### config.mk
export PLATFORM = ihp-sg13g2
export DESIGN_NAME = video_timing_gen_flat
export DESIGN_NICKNAME = d
export VERILOG_FILES = /design/src/rtl/video_timing_if.sv /design/src/rtl/video_timing_gen.sv /design/src/flat_wrapper.sv
export SDC_FILE = /design/constraint.sdc
export NUM_CORES = 1
export LEC_CHECK = 0
export BUFFER_PORTS_ARGS = -buffer_cell sg13g2_buf_2
export CAP_MARGIN = 10
export CORE_MARGIN = 20
export CORE_UTILIZATION = 56
export DETAILED_ROUTE_END_ITERATION = 6
export GPL_ROUTABILITY_DRIVEN = 0
export MAX_ROUTING_LAYER = Metal4
export PLACE_DENSITY = 0.79
export SLEW_MARGIN = 10
export SYNTH_ARGS = -nofsm -noshare
export SYNTH_HDL_FRONTEND = slang
export SYNTH_SLANG_ARGS = --single-unit
### constraint.sdc
create_clock -name clk -period 1.5 [get_ports clk]
set_input_delay 0.375 -clock clk [delete_from_list [all_inputs] [get_ports clk]]
set_output_delay 0.375 -clock clk [all_outputs]
set_load 0.02 [all_outputs]
### src/rtl/video_timing_if.sv
// Raster timing bundle driven by video_timing_gen toward the pixel source and
// the blue-channel TMDS encoder control inputs.
interface video_timing_if #(
   parameter int XW = 10,
   parameter int YW = 10
);
   logic          de;
   logic          hsync;
   logic          vsync;
   logic [XW-1:0] x;
   logic [YW-1:0] y;
   logic          frame_start;
   logic          line_end;

   modport master (output de, hsync, vsync, x, y, frame_start, line_end);
   modport slave  (input  de, hsync, vsync, x, y, frame_start, line_end);
endinterface

### src/rtl/video_timing_gen.sv
// Raster timing generator: horizontal/vertical counters with registered
// de/hsync/vsync, pixel coordinates and frame/line strobes.
module video_timing_gen #(
   parameter int H_ACTIVE = 640,
   parameter int H_FP     = 16,
   parameter int H_SYNC   = 96,
   parameter int H_BP     = 48,
   parameter int V_ACTIVE = 480,
   parameter int V_FP     = 10,
   parameter int V_SYNC   = 2,
   parameter int V_BP     = 33,
   parameter int H_POL    = 0,
   parameter int V_POL    = 0
) (
   input  logic            clk,
   input  logic            rst,
   input  logic            en,
   video_timing_if.master  vid
);
   localparam int H_TOTAL = H_ACTIVE + H_FP + H_SYNC + H_BP;
   localparam int V_TOTAL = V_ACTIVE + V_FP + V_SYNC + V_BP;
   localparam int XW      = $clog2(H_TOTAL);
   localparam int YW      = $clog2(V_TOTAL);

   localparam int HS_START = H_ACTIVE + H_FP;
   localparam int HS_END   = H_ACTIVE + H_FP + H_SYNC;
   localparam int VS_START = V_ACTIVE + V_FP;
   localparam int VS_END   = V_ACTIVE + V_FP + V_SYNC;

   localparam logic [XW-1:0] H_LAST = XW'(H_TOTAL - 1);
   localparam logic [YW-1:0] V_LAST = YW'(V_TOTAL - 1);
   localparam logic          HP     = (H_POL != 0);
   localparam logic          VP     = (V_POL != 0);

   logic [XW-1:0] h_cnt_r;
   logic [YW-1:0] v_cnt_r;
   logic [XW-1:0] h_nxt_s;
   logic [YW-1:0] v_nxt_s;
   logic          h_last_s;
   logic          v_last_s;
   logic          h_act_s;
   logic          v_act_s;
   logic          hs_on_s;
   logic          vs_on_s;

   // Region decode of the current counter position (int compare avoids wrap at full-width bounds)
   always_comb begin
      h_last_s = (h_cnt_r == H_LAST);
      v_last_s = (v_cnt_r == V_LAST);
      h_act_s  = (int'(h_cnt_r) < H_ACTIVE);
      v_act_s  = (int'(v_cnt_r) < V_ACTIVE);
      hs_on_s  = (int'(h_cnt_r) >= HS_START) && (int'(h_cnt_r) < HS_END);
      vs_on_s  = (int'(v_cnt_r) >= VS_START) && (int'(v_cnt_r) < VS_END);
   end

   // Next raster position with line and frame wrap
   always_comb begin
      h_nxt_s = h_cnt_r;
      v_nxt_s = v_cnt_r;
      if (h_last_s) begin
         h_nxt_s = {XW{1'b0}};
         if (v_last_s) begin
            v_nxt_s = {YW{1'b0}};
         end else begin
            v_nxt_s = v_cnt_r + YW'(1);
         end
      end else begin
         h_nxt_s = h_cnt_r + XW'(1);
      end
   end

   // Counters advance and outputs register the pre-edge decode on enabled edges
   always_ff @(posedge clk) begin
      if (rst) begin
         h_cnt_r         <= {XW{1'b0}};
         v_cnt_r         <= {YW{1'b0}};
         vid.de          <= 1'b0;
         vid.hsync       <= ~HP;
         vid.vsync       <= ~VP;
         vid.x           <= {XW{1'b0}};
         vid.y           <= {YW{1'b0}};
         vid.frame_start <= 1'b0;
         vid.line_end    <= 1'b0;
      end else if (en) begin
         h_cnt_r         <= h_nxt_s;
         v_cnt_r         <= v_nxt_s;
         vid.de          <= h_act_s && v_act_s;
         vid.hsync       <= hs_on_s ? HP : ~HP;
         vid.vsync       <= vs_on_s ? VP : ~VP;
         vid.x           <= h_cnt_r;
         vid.y           <= v_cnt_r;
         vid.frame_start <= (h_cnt_r == {XW{1'b0}}) && (v_cnt_r == {YW{1'b0}});
         vid.line_end    <= h_last_s;
      end
   end
endmodule

### src/flat_wrapper.sv
// flat-port wrapper written by rule: the top's interface ports become plain ports
module video_timing_gen_flat 
#(
   parameter int H_ACTIVE = 640,
   parameter int H_FP     = 16,
   parameter int H_SYNC   = 96,
   parameter int H_BP     = 48,
   parameter int V_ACTIVE = 480,
   parameter int V_FP     = 10,
   parameter int V_SYNC   = 2,
   parameter int V_BP     = 33,
   parameter int H_POL    = 0,
   parameter int V_POL    = 0
)
  (clk, rst, en, vid_de, vid_hsync, vid_vsync, vid_x, vid_y, vid_frame_start, vid_line_end);
  video_timing_if vid_i ();
  input  logic clk;
  input  logic rst;
  input  logic en;
  output wire logic [$bits(vid_i.de)-1:0] vid_de;
  output wire logic [$bits(vid_i.hsync)-1:0] vid_hsync;
  output wire logic [$bits(vid_i.vsync)-1:0] vid_vsync;
  output wire logic [$bits(vid_i.x)-1:0] vid_x;
  output wire logic [$bits(vid_i.y)-1:0] vid_y;
  output wire logic [$bits(vid_i.frame_start)-1:0] vid_frame_start;
  output wire logic [$bits(vid_i.line_end)-1:0] vid_line_end;
  assign vid_de = vid_i.de;
  assign vid_hsync = vid_i.hsync;
  assign vid_vsync = vid_i.vsync;
  assign vid_x = vid_i.x;
  assign vid_y = vid_i.y;
  assign vid_frame_start = vid_i.frame_start;
  assign vid_line_end = vid_i.line_end;
  video_timing_gen #(.H_ACTIVE(H_ACTIVE), .H_FP(H_FP), .H_SYNC(H_SYNC), .H_BP(H_BP), .V_ACTIVE(V_ACTIVE), .V_FP(V_FP), .V_SYNC(V_SYNC), .V_BP(V_BP), .H_POL(H_POL), .V_POL(V_POL)) u_core (.clk(clk), .rst(rst), .en(en), .vid(vid_i));
endmodule
==> metrics.md <==
| Metric | Value |
|---|---|
| Vias after detailed routing | `~1,800` |
| Cells along the critical path | `nand4_1 -> or4_1 -> buf_1 -> or3_1 -> a21oi_1` |
| Post-CTS Setup Inserts | `0` |
| Fill cells | `316` |
| Commonest non-fill, non-tap cell in the layout | `nand2_1` |
| Final Max Slew Viols | `0` |
| Power Density | `478 nW/um2` |
| # diodes | `0` |
| Initial antenna violation count | `0` |
| Worst path required time | `1600 ps` |
| Outcome | `finished, final reports clean` |
| RSZ-0062 raised after global routing | `no` |
| Overflow after GRT | `0` |
| Drt first pass iters | `4` |
| Synth area leader | `dfrbpq_1` |
| CP top delay family | `simple AND/OR/NAND/NOR gates` |
| Die area | `15,600 um2` |
| Finish-stage setup viols | `0` |
| Min Tclk post-route | `around 1300 ps` |
| Synth area leaders | `dfrbpq_1, nand2_1, a21oi_1, nor2_1, mux2_1` |
| CP Launch Type | `flip-flop` |
| Post-Syn Instances | `240` |
| Most frequent cells in the layout | `nand2_1, dfrbpq_1, tiehi, a21oi_1, buf_2` |
| Tcrit/Tclk final | `84.4%` |
| CP Data Arrival Time | `around 1400 ps` |
| GRT Overall Usage | `8.26%` |
| IO buf count | `27` |
| CTS resizes | `0` |
| Clock root buffer | `buf_4` |
| CTS tree | `built` |
| Post-CTS Hold Buffers | `0` |
| Max Fanout on Critical Path | `6` |
| First-pass GRT wire length | `between 10,000 and 15,000 um` |
| Sequential share of the synthesized area | `between 50% and 60%` |
| Worst hold path cell count | `2` |
| Critical Path End Type | `flip-flop` |
| Wire per inst | `between 15 and 20 um` |
| Layout Cells excl Fill | `330` |
| TNS Setup | `0 ps` |
| DRC Markers | `0` |
| NumNets Final | `332` |
| Slew headroom | `between 80% and 90%` |
| Peak supply drop | `2.94 mV` |
| Final worst-path setup slack | `235 ps` |
| WS Path Type | `reg2reg` |
| Pin slew with the least headroom to its limit | `approximately 280 ps` |
| Share of cells above drive strength 1 | `12.1%` |
| Clock buffer depth | `2` |
| Synth warn | `1` |
| Netlist cell types | `26` |
| Starting Density | `60.0%` |
| WL final | `around 6600 um` |
| Pre-CTS setup slack | `around 140 ps` |
| Max Cap Viol | `0` |
| Yosys reg bits | `45` |
| Max-fanout violation count | `0` |
| Clock H-tree levels | `3` |
| Layout-stage area growth over the synthesis result | `18.6%` |
| Core Area | `6710 um2` |
| Worst Skew | `3.92 ps` |
| Area of the mapped netlist | `a little over 4000 um2` |
| Well-Tap Cells | `0` |
| # IOs | `28` |
| Area share of the largest cell type after synthesis | `54.8%` |
| Max Freq | `0.790 GHz` |
| Clock transition at path regs | `40 ps` |
| R2R cell count | `5` |
| Dpl hpwl | `5050 um` |
| CP peak stage delay | `340 ps` |
| CP Depth | `5` |
| P_leak | `141 nW` |
| FP Rows | `21` |
| Clock latency on the worst-skew pair | `230 ps` |
| Clk sinks | `45` |
| Die width | `around 120 um` |
| Vias in the first global route | `1,799` |
| Largest net degree at the start of global routing | `9` |
| Syn Area/Cell | `16.8 um2` |
| HP Class | `reg2reg` |
| Main synth FF type | `dfrbpq_1` |
| Initial drt markers | `99` |
| CP max-delay cell | `or4_1` |
| Detailed-route vias per instance | `5.49` |
| R2r setup slk | `230 ps` |
| CTS buffer count | `9` |
| Final hold vios | `0` |
| Die H | `125 um` |
| Worst path bufs/invs | `1` |
| Cells after DPL | `318` |
| Post-route ant nets | `0` |
[tightest hold or removal path, cell delays in order (launching register included)]
cell	delay, ps
dfrbpq_1	180
nand2_1	40
a21oi_1	50
[final cells by class]
cell class                 instances  area (um2)  share of cell area, %
sequential                        45        2200                   46.2
multi-input combinational        172        1650                   34.5
timing repair buffer              49         406                   8.52
tie                               45         327                   6.85
clock buffer                       9         131                   2.74
inverter                           7        38.1                  0.799
clock inverter                     3        16.3                  0.342
[state kept, by name, indices dropped and copies added (netlist names)]
name	flops
u_core.vid.de	1
u_core.vid.vsync	1
u_core.vid.x	10
u_core.h_cnt_r	10
u_core.v_cnt_r	10
u_core.vid.line_end	1
u_core.vid.y	10
u_core.vid.hsync	1
u_core.vid.frame_start	1
[cells in the mapped netlist, drive strengths merged (2+ instances only)]
cell and count:
o21ai 10, dfrbpq 45, nor2b 3, mux2 6
buf 15, nor2 15, nand3 5, nand2 52
a21oi 29, nand4 6, nor3 7, or4 4
xnor2 7, inv 7, or2 6, xor2 2
nand3b 4, nor4 8, or3 3, nand2b 3
[final timing paths]
path / from / endpoint
max reg2reg: u_core.h_cnt_r[2] / u_core.v_cnt_r[4]
max: u_core.h_cnt_r[2] / u_core.v_cnt_r[4]
min reg2reg: u_core.vid.x[2] / u_core.vid.x[2]
min: u_core.vid.x[2] / u_core.vid.x[2]
[routing by layer]
| layer | part of all wire [%] | wire [um] | up-vias | track usage, % |
|---|---|---|---|---|
| Metal1 | - | - | 987 | - |
| Metal2 | 52 | 3380 | 787 | 14.4 |
| Metal3 | 46 | 3020 | 37 | 9.81 |
| Metal4 | 2.4 | 158 | 0 | 0.0602 |
| Metal5 | 0 | 0 | - | - |
[per-stage QoR]
step / power [mW] / area [um2] / hold slack, ps / utilization [%]
2_1_floorplan: 1.78 / 4340 / 300 / -
3_3_place_gp: 1.82 / 4620 / 288 / 68.9
3_5_place_dp: 1.82 / 4620 / 295 / 68.9
4_1_cts: 2.30 / 4770 / 308 / 71.1
5_1_grt: 2.36 / 4770 / 319 / 71.1
6_report: 2.28 / 4770 / 305 / 71.1
[kinds of logic after synthesis]
logic type                share of synthesized area (%)
AOI/OAI and AO/OA                                  9.12
xor gates and xnor gates                           3.25
buffers and inverters                              4.02
DFF                                                54.8
muxes                                              2.71
other                                             0.181
and+or+nand+nor                                    25.9
[power by group]
part           internal, mW  switching (mW)
Combinational        0.0451          0.0865
Clock                 0.226           0.252
Sequential             1.65          0.0174
Note: power is estimated with default switching activity, not from simulation.
